--- config.mk ---
export PLATFORM = asap7
export DESIGN_NAME = context_loader_flat
export DESIGN_NICKNAME = d
export VERILOG_FILES = /design/src/rtl/context_loader_if.sv /design/src/rtl/context_loader.sv /design/src/flat_wrapper.sv
export SDC_FILE = /design/constraint.sdc
export NUM_CORES = 1
export LEC_CHECK = 0
export BUFFER_PORTS_ARGS = -buffer_cell BUFx2_ASAP7_75t_R
export CORE_UTILIZATION = 50
export CORNER = WC
export DETAILED_ROUTE_END_ITERATION = 10
export PLACE_DENSITY = 0.73
export RECOVER_POWER = 50
export SLEW_MARGIN = 20
export SYNTH_ARGS = -nofsm -noshare
export SYNTH_HDL_FRONTEND = slang
export SYNTH_SLANG_ARGS = --single-unit
--- constraint.sdc ---
# times in ps, capacitances in fF
create_clock -name CLK_I -period 700 [get_ports CLK_I]
set_clock_uncertainty 15 [all_clocks]
set_input_delay 35 -clock CLK_I [delete_from_list [all_inputs] [get_ports CLK_I]]
set_output_delay 35 -clock CLK_I [all_outputs]
set_load 10 [all_outputs]
--- src/rtl/context_loader_if.sv ---
// Host-side and memory-side signal bundle for the context loader.
// CHKSUM_O exists only when CONTEXT_LOADER_CHECKSUM_EN is defined.
interface context_loader_if #(
  parameter int CTX_WIDTH  = 80,
  parameter int ADDR_WIDTH = 10,
  parameter int BUS_WIDTH  = 32
);
  logic                  START_I;
  logic [ADDR_WIDTH-1:0] BASE_I;
  logic [ADDR_WIDTH:0]   COUNT_I;
  logic [BUS_WIDTH-1:0]  DATA_I;
  logic                  VALID_I;
  logic                  READY_O;
  logic [ADDR_WIDTH-1:0] WR_ADDR_O;
  logic [CTX_WIDTH-1:0]  WR_DATA_O;
  logic                  WR_EN_O;
  logic                  BUSY_O;
  logic                  DONE_O;
  logic                  ERR_O;
`ifdef CONTEXT_LOADER_CHECKSUM_EN
  logic [BUS_WIDTH-1:0]  CHKSUM_O;

  modport slave (
    input  START_I, BASE_I, COUNT_I, DATA_I, VALID_I,
    output READY_O, WR_ADDR_O, WR_DATA_O, WR_EN_O, BUSY_O, DONE_O, ERR_O, CHKSUM_O
  );
  modport master (
    output START_I, BASE_I, COUNT_I, DATA_I, VALID_I,
    input  READY_O, WR_ADDR_O, WR_DATA_O, WR_EN_O, BUSY_O, DONE_O, ERR_O, CHKSUM_O
  );
`else
  modport slave (
    input  START_I, BASE_I, COUNT_I, DATA_I, VALID_I,
    output READY_O, WR_ADDR_O, WR_DATA_O, WR_EN_O, BUSY_O, DONE_O, ERR_O
  );
  modport master (
    output START_I, BASE_I, COUNT_I, DATA_I, VALID_I,
    input  READY_O, WR_ADDR_O, WR_DATA_O, WR_EN_O, BUSY_O, DONE_O, ERR_O
  );
`endif
endinterface

--- src/rtl/context_loader.sv ---
// Packs a BUS_WIDTH beat stream into CTX_WIDTH entries written to consecutive context addresses.
// Optional feature macro: CONTEXT_LOADER_CHECKSUM_EN (XOR of all beats accepted in the job).
module context_loader #(
  parameter int CTX_WIDTH  = 80,
  parameter int ADDR_WIDTH = 10,
  parameter int MEM_LENGTH = 1024,
  parameter int BUS_WIDTH  = 32
) (
  input logic             CLK_I,
  input logic             RST_I,
  context_loader_if.slave bus
);
  localparam int BEATS  = (CTX_WIDTH + BUS_WIDTH - 1) / BUS_WIDTH;
  localparam int BEAT_W = (BEATS > 1) ? $clog2(BEATS) : 1;
  localparam int PACK_W = BEATS * BUS_WIDTH;
  localparam logic [BEAT_W-1:0]   LAST_BEAT = BEAT_W'(BEATS - 1);
  localparam logic [ADDR_WIDTH:0] MEM_LEN   = (ADDR_WIDTH + 1)'(MEM_LENGTH);

  typedef enum logic [1:0] {S_IDLE, S_CHECK, S_LOAD, S_FINISH} state_t;

  state_t                state_q, state_d;
  logic [ADDR_WIDTH-1:0] addr_q, addr_d;
  logic [ADDR_WIDTH:0]   rem_q, rem_d;
  logic [BEAT_W-1:0]     beat_q, beat_d;
  logic [PACK_W-1:0]     pack_q, pack_d;
  logic                  wr_en_q, wr_en_d;
  logic [ADDR_WIDTH-1:0] wr_addr_q, wr_addr_d;
  logic [CTX_WIDTH-1:0]  wr_data_q, wr_data_d;

  logic [ADDR_WIDTH:0]   end_addr;
  logic                  range_err;
  logic                  ready;
  logic                  accept;
  logic [BEATS-1:0]      lane_we;

  // addr_q still holds BASE while in CHECK, so the sum is the job's end address.
  assign end_addr  = {1'b0, addr_q} + rem_q;
  assign range_err = end_addr > MEM_LEN;
  assign ready     = (state_q == S_LOAD) && (rem_q != '0);
  assign accept    = ready && bus.VALID_I;

  for (genvar gi = 0; gi < BEATS; gi++) begin : g_lane
    assign lane_we[gi] = accept && (beat_q == BEAT_W'(gi));
    assign pack_d[gi*BUS_WIDTH +: BUS_WIDTH] =
      lane_we[gi] ? bus.DATA_I : pack_q[gi*BUS_WIDTH +: BUS_WIDTH];
  end

  always_comb begin
    state_d   = state_q;
    addr_d    = addr_q;
    rem_d     = rem_q;
    beat_d    = beat_q;
    wr_en_d   = 1'b0;
    wr_addr_d = wr_addr_q;
    wr_data_d = wr_data_q;
    case (state_q)
      S_IDLE: begin
        if (bus.START_I) begin
          addr_d  = bus.BASE_I;
          rem_d   = bus.COUNT_I;
          beat_d  = '0;
          state_d = S_CHECK;
        end
      end
      S_CHECK: begin
        if (range_err)            state_d = S_IDLE;
        else if (rem_q == '0)     state_d = S_FINISH;
        else                      state_d = S_LOAD;
      end
      S_LOAD: begin
        // rem_q reaching zero means the final write is on the bus this cycle.
        if (rem_q == '0) begin
          state_d = S_FINISH;
        end else if (accept) begin
          if (beat_q == LAST_BEAT) begin
            beat_d    = '0;
            wr_en_d   = 1'b1;
            wr_addr_d = addr_q;
            wr_data_d = pack_d[CTX_WIDTH-1:0];
            addr_d    = addr_q + 1'b1;
            rem_d     = rem_q - 1'b1;
          end else begin
            beat_d = beat_q + 1'b1;
          end
        end
      end
      S_FINISH: state_d = S_IDLE;
      default:  state_d = S_IDLE;
    endcase
  end

  always_ff @(posedge CLK_I) begin
    if (RST_I) begin
      state_q   <= S_IDLE;
      addr_q    <= '0;
      rem_q     <= '0;
      beat_q    <= '0;
      pack_q    <= '0;
      wr_en_q   <= 1'b0;
      wr_addr_q <= '0;
      wr_data_q <= '0;
    end else begin
      state_q   <= state_d;
      addr_q    <= addr_d;
      rem_q     <= rem_d;
      beat_q    <= beat_d;
      pack_q    <= pack_d;
      wr_en_q   <= wr_en_d;
      wr_addr_q <= wr_addr_d;
      wr_data_q <= wr_data_d;
    end
  end

  assign bus.READY_O   = ready;
  assign bus.WR_EN_O   = wr_en_q;
  assign bus.WR_ADDR_O = wr_addr_q;
  assign bus.WR_DATA_O = wr_data_q;
  assign bus.BUSY_O    = (state_q != S_IDLE);
  assign bus.DONE_O    = (state_q == S_FINISH);
  assign bus.ERR_O     = (state_q == S_CHECK) && range_err;

`ifdef CONTEXT_LOADER_CHECKSUM_EN
  logic [BUS_WIDTH-1:0] chk_q, chk_d;

  always_comb begin
    chk_d = chk_q;
    if (state_q == S_IDLE && bus.START_I) chk_d = '0;
    else if (accept)                      chk_d = chk_q ^ bus.DATA_I;
  end

  always_ff @(posedge CLK_I) begin
    if (RST_I) chk_q <= '0;
    else       chk_q <= chk_d;
  end

  assign bus.CHKSUM_O = chk_q;
`endif
endmodule

--- src/flat_wrapper.sv ---
// flat-port wrapper written by rule: the top's interface ports become plain ports
module context_loader_flat 
#(
  parameter int CTX_WIDTH  = 80,
  parameter int ADDR_WIDTH = 10,
  parameter int MEM_LENGTH = 1024,
  parameter int BUS_WIDTH  = 32
)
  (CLK_I, RST_I, bus_START_I, bus_BASE_I, bus_COUNT_I, bus_DATA_I, bus_VALID_I, bus_READY_O, bus_WR_ADDR_O, bus_WR_DATA_O, bus_WR_EN_O, bus_BUSY_O, bus_DONE_O, bus_ERR_O);
  context_loader_if #(.CTX_WIDTH(CTX_WIDTH), .ADDR_WIDTH(ADDR_WIDTH), .BUS_WIDTH(BUS_WIDTH)) bus_i ();
  input logic CLK_I;
  input logic RST_I;
  input wire logic [$bits(bus_i.START_I)-1:0] bus_START_I;
  input wire logic [$bits(bus_i.BASE_I)-1:0] bus_BASE_I;
  input wire logic [$bits(bus_i.COUNT_I)-1:0] bus_COUNT_I;
  input wire logic [$bits(bus_i.DATA_I)-1:0] bus_DATA_I;
  input wire logic [$bits(bus_i.VALID_I)-1:0] bus_VALID_I;
  output wire logic [$bits(bus_i.READY_O)-1:0] bus_READY_O;
  output wire logic [$bits(bus_i.WR_ADDR_O)-1:0] bus_WR_ADDR_O;
  output wire logic [$bits(bus_i.WR_DATA_O)-1:0] bus_WR_DATA_O;
  output wire logic [$bits(bus_i.WR_EN_O)-1:0] bus_WR_EN_O;
  output wire logic [$bits(bus_i.BUSY_O)-1:0] bus_BUSY_O;
  output wire logic [$bits(bus_i.DONE_O)-1:0] bus_DONE_O;
  output wire logic [$bits(bus_i.ERR_O)-1:0] bus_ERR_O;
  assign bus_i.START_I = bus_START_I;
  assign bus_i.BASE_I = bus_BASE_I;
  assign bus_i.COUNT_I = bus_COUNT_I;
  assign bus_i.DATA_I = bus_DATA_I;
  assign bus_i.VALID_I = bus_VALID_I;
  assign bus_READY_O = bus_i.READY_O;
  assign bus_WR_ADDR_O = bus_i.WR_ADDR_O;
  assign bus_WR_DATA_O = bus_i.WR_DATA_O;
  assign bus_WR_EN_O = bus_i.WR_EN_O;
  assign bus_BUSY_O = bus_i.BUSY_O;
  assign bus_DONE_O = bus_i.DONE_O;
  assign bus_ERR_O = bus_i.ERR_O;
  context_loader #(.CTX_WIDTH(CTX_WIDTH), .ADDR_WIDTH(ADDR_WIDTH), .MEM_LENGTH(MEM_LENGTH), .BUS_WIDTH(BUS_WIDTH)) u_core (.CLK_I(CLK_I), .RST_I(RST_I), .bus(bus_i));
endmodule
==> run summary, run 1 <==
status: complete, but fails checks
failing checks: setup timing
Seq/Total Area, Yosys: 39.97%
GRT overflow: 0
largest net degree at the start of global routing: 98
cells after synthesis: 1068
Top Ports: 152
worst skew pair latency: 127 ps
yosys warns: 1
Clock Sinks: 180
hold wc startpoint: bus_COUNT_I[8]
Synth cell types: 41
Die Span X: 18.21 µm
clock-pin slew on the worst setup and hold paths: 29 ps
RSZ-0062 raised after global routing: true
DRT Pass-1 Iters: 4
Tmin final: 726.7 ps
die area: 331.5 µm²
share of cells above drive strength 1: 50.24%
#FFs+latches synth: 180
Filler cells: 1238
row cnt: 59
die height: 18.21 µm
Final Hold Vio Count: 0
cells on worst reg2reg path: 11
drt initial violations: 224
Max H-tree Level: 4
gpl congestion: 0.5319
area grow syn2layout: 16.85%
fmax: 1376 MHz
final core occ: 59.66%
vias in the first global route: 8522
crit-path max FO: 4
kind of critical path: reg2out
Residual DRC: 0
routed len/inst: 1.868 µm
Leakage: 2133 nW
All-Layer GR Usage: 9.389%
commonest non-fill, non-tap cell in the layout: BUFx2
hold depth: 5
Detail Placement HPWL: 1638 µm
Syn Nets: 1125
FF-to-FF Start: u_core.rem_q[1]$_SDFFE_PP0P_
period utilization: 103.8%
leading area contributor after synthesis: DFFHQNx1
total wire length: 2567 µm
ranking of synthesized cells by area: DFFHQNx1, OA211x2, NAND2x1, BUFx2, INVx1
fin nets: 1300
Synth Cell Area: 131.3 µm²
relative slew slack: 4.069%
total core area: 257.2 µm²
CP arrival: 677 ps
share of the synthesized area in the top cell type: 39.97%
Max Cap Viol: 0
Place WS: 60.99 ps
peak supply drop: 1.959 mV
WHS Endpoint: u_core.rem_q[8]$_SDFFE_PP0P_
Final WS setup: -26.74 ps
ant diodes: 0
drt via density: 6.821
port bufs: 151
Reg area: 52.50 µm²
syn avg cell area: 0.1230 µm²
total CTS buffers: 17
Hold Path Class: in2reg
Setup violations, final: 15
most frequent cells in the layout: BUFx2, DFFHQNx1, NAND2x1, OA211x2, INVx1
DR vias: 9372
Slew Limit Fails: 0
Max clock buf depth: 2
Clk Tree Root Cell: BUFx4
Worst EP required: 650 ps
internal reg-to-reg setup slack: -18 ps
initial core utilization: 51.06%
area of the multi-input gates: 57.34 µm²
top_reg_cell synth: DFFHQNx1
nature of the critical path endpoint: output port
first-pass GRT wire length: 4075 µm
Slew @ Worst Pin: 307.0 ps
Antenna Violating Nets Remaining: 0
ys async rst share: 0%
r2r endpoint: u_core.pack_q[45]$_SDFF_PP0_
critical path launch point type: flip-flop
power density cells: 3758 nW/µm²
TritonCTS clock tree: built
-- sequential cells by signal, summed over array words and instances (netlist names) --
signal / count
u_core.bus.WR_DATA_O: 80
u_core.rem_q: 11
u_core.pack_q: 64
u_core.addr_q: 10
u_core.state_q: 2
u_core.bus.WR_EN_O: 1
u_core.bus.WR_ADDR_O: 10
u_core.beat_q: 2
-- report_power, final --
group | leakage (nW) | internal, mW | switching [mW]
clock | 113 | 0.105 | 0.107
combinational | 1560 | 0.0529 | 0.0497
sequential | 457 | 0.252 | 0.00820
-- how the worst max path moves through the flow --
stage	start	cells after the start	endpoint	slack (ps)
global placement	u_core.rem_q[3]$_SDFFE_PP0P_	8	bus_ERR_O	65
CTS	u_core.addr_q[3]$_SDFFE_PP0P_	9	bus_ERR_O	-29
finish	u_core.addr_q[2]$_SDFFE_PP0P_	9	bus_ERR_O	-27
floorplan	u_core.rem_q[2]$_SDFFE_PP0P_	7	bus_ERR_O	114
global route	u_core.addr_q[2]$_SDFFE_PP0P_	9	bus_ERR_O	-43
detailed placement	u_core.rem_q[2]$_SDFFE_PP0P_	8	bus_ERR_O	61
-- synth_stat cells, drive strengths merged, types with 2 or more instances --
cell,instances
BUF,220
DFFHQN,180
NAND2,171
OA211,141
INV,111
AO21,42
OA21,27
NOR2,24
AND3,23
AND2,20
AOI21,18
OR3,15
OR4,10
AND4,7
OR2,7
XNOR2,7
AO221,6
OAI21,6
XOR2,6
AOI211,5
AO22,4
OAI22,3
OR5,3
AO32,2
MAJ,2
OA22,2
-- area by class of cell --
type,count,area share (%)
clock buffer,19,2.527
clock inverter,13,2.119
inverter,111,3.192
multi-input combinational,557,37.37
sequential,180,34.21
tap,118,2.242
timing repair buffer,376,18.34
-- worst max-delay path, stage by stage, from the launching register on --
cell	delay [ps]
DFFHQNx1	100
BUFx3	44
OA222x2	49
OR3x1	47
XOR2x2	42
OR3x1	44
OR5x1	82
OR4x2	72
AND3x2	33
BUFx6f	34
-- kinds of logic (layout without fill, tap and decap cells) --
group,after synthesis,in the layout,share of synthesized area [%]
AOI/OAI and AO/OA,260,260,22.60
buffers and inverters,331,519,16.28
xor gates and xnor gates,13,13,1.610
adders and majority gates,2,2,0.1998
DFF,180,180,39.97
and+or+nand+nor,282,282,19.34
-- routing by layer --
layer	vias to the layer above	GRT usage [%]	wire (µm)
M1	3757	-	-
M2	4966	21.56	968
M3	540	19.13	1244
M4	109	2.702	268
M5	0	2.324	85
M6	0	0	0
M7	-	0	0
-- per-stage QoR --
stage,instances,power (mW),hold slack (ps),area [µm²],TNS [ps]
after floorplan,1068,0.3463,34.79,131.3,0
after global placement,1143,0.3542,70.27,131.8,0
after detailed placement,1143,0.3547,70.23,131.8,0
after CTS,1359,0.5767,0.1055,152.7,-29.28
after global routing,1374,0.5908,0.3213,153.5,-1039
final,1374,0.5767,5.598,153.5,-190.5
-- repair_timing --
action                                  4_1_cts  5_1_grt
endpoints found under the setup margin        1        1
pin swaps                                     9        3
setup buffers                                18        3
resized for setup                            10        1
hold buffers                                166       12
endpoints found under the hold margin       105       15
(Power assumes the default switching activity.)
==> run 2, diff against run 1 <==
- clock period: 700 -> 840 ps (I/O delays scaled with it)
==> run 2 against run 1 <==
  * The flow finishes with violations (slew limit)
  * Register-to-register slack improved by 110 ps
  * Via count fell by 5.2%
  * Core utilization fell by 2.3 points
  * Wire length fell by 5.7%
  * Combinational power fell by 28%
  * Final area fell by 3.8%
  * Sequential cell count did not move
  * Critical path type unchanged
  * Largest power group unchanged
==> run summary, run 2 (synthesis gave the netlist of run 1 again) <==
die height: 18.21 µm
RSZ-0062 raised after global routing: false
crit-path max FO: 13
critical path launch point type: flip-flop
Place WS: 177.3 ps
Final WS setup: 35.35 ps
Clock Sinks: 180
DRT Pass-1 Iters: 4
total CTS buffers: 17
Setup violations, final: 0
Detail Placement HPWL: 1563 µm
Hold Slack: 4.690 ps
Switching Share: 29.14%
ant diodes: 0
register share of total power: 47.5%
Max clock buf depth: 2
gpl congestion: 0.5262
initial core utilization: 51.06%
worst skew pair latency: 129 ps
fmax: 1243 MHz
routed length on M3: 1138 µm
drt initial violations: 295
Max Cap Viol: 0
Leakage: 2004 nW
area grow syn2layout: 12.40%
total wire length: 2420 µm
port bufs: 151
row cnt: 59
period utilization: 95.79%
M2 WL: 973 µm
first-pass GRT wire length: 3850 µm
most frequent cells in the layout: BUFx2, DFFHQNx1, NAND2x1, OA211x2, INVx1
Slew @ Worst Pin: 429.3 ps
status: complete, but fails checks
relative slew slack: -34.15%
total core area: 257.2 µm²
Tmin final: 804.7 ps
postcts setup bufs: 0
Max H-tree Level: 4
clock-pin slew on the worst setup and hold paths: 32 ps
Filler cells: 1304
peak supply drop: 1.533 mV
Final Hold Vio Count: 0
largest net degree at the start of global routing: 113
internal reg-to-reg setup slack: 94 ps
Slew Limit Fails: 66
Largest register FFs: 80
Tot Pwr: 0.4638 mW
die area: 331.5 µm²
GRT overflow: 0
routed length on M4: 214 µm
Net Switching: 0.1351 mW
commonest non-fill, non-tap cell in the layout: BUFx2
setup_tns: 0 ps
Hold Path Class: in2reg
power density cells: 3142 nW/µm²
DR vias: 8885
vias in the first global route: 8184
Antenna Violating Nets Remaining: 0
Die Span X: 18.21 µm
Comb pwr share: 16.1%
Clk pwr share: 36.3%
Worst EP required: 783 ps
Clk Tree Root Cell: BUFx4
post-CTS sizing: 0
TritonCTS clock tree: built
hold bufs inserted after CTS: 125
Residual DRC: 0
nature of the critical path endpoint: output port
placed insts: 1126
share of cells above drive strength 1: 46.86%
fin nets: 1224
All-Layer GR Usage: 8.841%
non-filler instance count after layout: 1298
failing checks: slew limit
Top Ports: 152
CP arrival: 748 ps
Pint: 0.3267 mW
routed len/inst: 1.864 µm
drt via density: 6.845
kind of critical path: reg2out
-- run 2: cell count changes in the layout (fill, tap and decap cells not counted), sizes merged --
cell  before  now
BUF      395  318
INV      116  117
-- run 2: critical path: stages (launching register included) --
cell and delay [ps]:
DFFHQNx1 134, AND2x2 61, OR4x2 83, AO221x2 70
OA211x2 62, OR4x1 56, OR4x2 64, AND3x2 32
BUFx2 53
-- run 2: per-stage QoR --
step	util, %	area, µm²
4_1_cts	56.84	146.2
5_1_grt	57.39	147.6
2_1_floorplan	-	131.3
6_report	57.39	147.6
3_5_place_dp	50.64	130.2
3_3_place_gp	50.64	130.2
-- run 2: final cells by class --
class	instances	area [µm²]	share of cell area [%]
multi-input cells	557	57.27	38.80
flip-flops and latches	180	52.49	35.56
repair buffers	300	22.67	15.36
inverters	111	4.899	3.319
clock buffers	18	3.441	2.331
well taps	118	3.441	2.331
clock inverters	14	3.397	2.301
-- run 2: worst paths after layout --
check	startpoint	end	cells after the start
worst min-delay path	bus_DATA_I[18]	u_core.pack_q[18]$_SDFF_PP0_	4
worst max register to register	u_core.rem_q[7]$_SDFFE_PP0P_	u_core.bus.WR_DATA_O[68]$_SDFFE_PP0P_	7
worst max-delay path	u_core.addr_q[1]$_SDFFE_PP0P_	bus_ERR_O	8
worst min register to register	u_core.bus.WR_ADDR_O[0]$_SDFFE_PP0P_	u_core.bus.WR_ADDR_O[0]$_SDFFE_PP0P_	1
-- run 2: power by group through the flow --
| stage | Clock, mW | Combinational [mW] | Sequential, mW |
|---|---|---|---|
| after detailed placement | 0 | 0.0653 | 0.228 |
| after CTS | 0.170 | 0.0738 | 0.221 |
| after global routing | 0.176 | 0.0788 | 0.221 |
| final | 0.168 | 0.0749 | 0.221 |
| after floorplan | 0 | 0.0675 | 0.221 |
| after global placement | 0 | 0.0651 | 0.228 |
-- run 2: layer usage --
metal,vias to the layer above,global-route usage [%],share of wire [%]
M7,-,0,0
M6,0,0,0
M5,2,2.608,3.8
M4,102,2.272,8.8
M3,435,17.10,47
M2,4740,21.29,40
M1,3606,-,-
==> run 3, diff against run 2 <==
- clock period: 840 -> 820 ps (I/O delays scaled with it)
==> run 3 against run 2 <==
  * The flow still finishes with violations (slew limit)
  * Core utilization up 0.28 points
  * Largest cell class unchanged
  * Critical endpoint unchanged
  * Sequential cell count is the same
  * Sequential power grew 2%
  * Global-route usage is essentially flat
  * Register-to-register slack got worse by 43 ps
==> run summary, run 3 (synthesis gave the netlist of run 1 again) <==
fin nets: 1230
final core occ: 57.67%
setup_tns: 0 ps
largest net degree at the start of global routing: 60
drt via density: 6.802
most frequent cells in the layout: BUFx2, DFFHQNx1, NAND2x1, OA211x2, INVx1
initial core utilization: 51.06%
GRT overflow: 0
drt initial violations: 211
placed insts: 1132
All-Layer GR Usage: 8.818%
crit-path max FO: 13
die height: 18.21 µm
Final Hold Vio Count: 0
Max clock buf depth: 2
Worst EP required: 764 ps
RSZ-0062 raised after global routing: false
kind of critical path: reg2out
power density cells: 3189 nW/µm²
Leakage: 2017 nW
critical path launch point type: flip-flop
Largest register FFs: 80
total wire length: 2415 µm
Tot Pwr: 0.4731 mW
DR vias: 8870
Area after DPL: 131.2 µm²
Slew Limit Fails: 92
peak supply drop: 1.618 mV
Antenna Violating Nets Remaining: 0
ant diodes: 0
nature of the critical path endpoint: output port
Detail Placement HPWL: 1627 µm
crit-path leading delay family: compound AO/OA/AOI/OAI gates
share of cells above drive strength 1: 47.13%
Slew @ Worst Pin: 404.1 ps
total core area: 257.2 µm²
Setup violations, final: 0
DRT Pass-1 Iters: 4
gpl congestion: 0.5294
period utilization: 97.45%
non-filler instance count after layout: 1304
first-pass GRT wire length: 3840 µm
Clock Sinks: 180
port bufs: 151
Residual DRC: 0
CP max stage cell: DFFHQNx1
Finished Cell Area: 148.3 µm²
Hold Path Class: in2reg
die area: 331.5 µm²
area grow syn2layout: 12.96%
routed len/inst: 1.852 µm
Filler cells: 1272
Reg area: 52.50 µm²
CP max stage delay: 139 ps
failing checks: slew limit
CP arrival: 743 ps
total CTS buffers: 17
Tmin final: 799.1 ps
fmax: 1251 MHz
Die Span X: 18.21 µm
row cnt: 59
Clk Tree Root Cell: BUFx4
crit-path cells: XOR2x2, AOI211x1, AO221x2, OA211x2, OR4x1, OR4x2, AND3x2, BUFx2
TritonCTS clock tree: built
vias in the first global route: 8263
status: complete, but fails checks
CP Buf/Inv Count: 1
postcts setup bufs: 0
clock-pin slew on the worst setup and hold paths: 29 ps
worst skew pair latency: 127 ps
Max Cap Viol: 0
Top Ports: 152
area of the multi-input gates: 57.26 µm²
relative slew slack: -26.27%
Max H-tree Level: 4
commonest non-fill, non-tap cell in the layout: BUFx2
==> run 3: cell type report <==
| type | instances | share of cell area (%) |
|---|---|---|
| timing repair buffer | 306 | 15.61 |
| clock inverter | 14 | 2.457 |
| tap | 118 | 2.320 |
| clock buffer | 18 | 2.320 |
| inverter | 111 | 3.303 |
| sequential | 180 | 35.39 |
| multi-input combinational | 557 | 38.60 |
==> run 3: routing by layer <==
metal  wire length [µm]  track usage (%)  vias to the layer above
M2                  940            20.24                     4713
M1                    -                -                     3616
M7                    0                0                        -
M6                    0                0                        0
M3                 1168            18.04                      449
M5                   70            2.077                        0
M4                  235            2.559                       92
==> run 3: report_power, final <==
part	internal, mW	leakage [nW]	switching (mW)
Sequential	0.215	457	0.0102
Clock	0.0800	103	0.0901
Combinational	0.0397	1460	0.0363
==> run 3: worst register-to-register path, stage delays in order (launching register included) <==
cell	delay [ps]
DFFHQNx1	127
AND3x1	81
AND4x1	78
NOR3x1	69
AND2x2	175
BUFx5	124
OA21x2	56
NOR2x1	15
==> run 3: repair_timing <==
item                       4_1_cts  5_1_grt
hold endpoints to repair       104        8
gates resized for setup          0        1
hold buffers                   134        6
setup endpoints to repair        0        1
==> run 3: per-stage QoR <==
step           worst slack [ps]  hold WS, ps
3_5_place_dp              155.8        70.90
5_1_grt                  0.2152       0.9905
4_1_cts                   15.92       0.1528
2_1_floorplan             228.1        40.79
3_3_place_gp              160.2        72.08
6_report                  20.95        6.520
==> run 3: final timing paths <==
| path | start | end | slack [ps] | cells after the start |
|---|---|---|---|---|
| worst min-delay path | bus_BASE_I[0] | u_core.addr_q[0]$_SDFFE_PP0P_ | 7 | 5 |
| worst min register to register | u_core.bus.WR_ADDR_O[0]$_SDFFE_PP0P_ | u_core.bus.WR_ADDR_O[0]$_SDFFE_PP0P_ | 71 | 1 |
| worst max register to register | u_core.rem_q[1]$_SDFFE_PP0P_ | u_core.bus.WR_DATA_O[71]$_SDFFE_PP0P_ | 51 | 7 |
| worst max-delay path | u_core.addr_q[4]$_SDFFE_PP0P_ | bus_ERR_O | 21 | 8 |
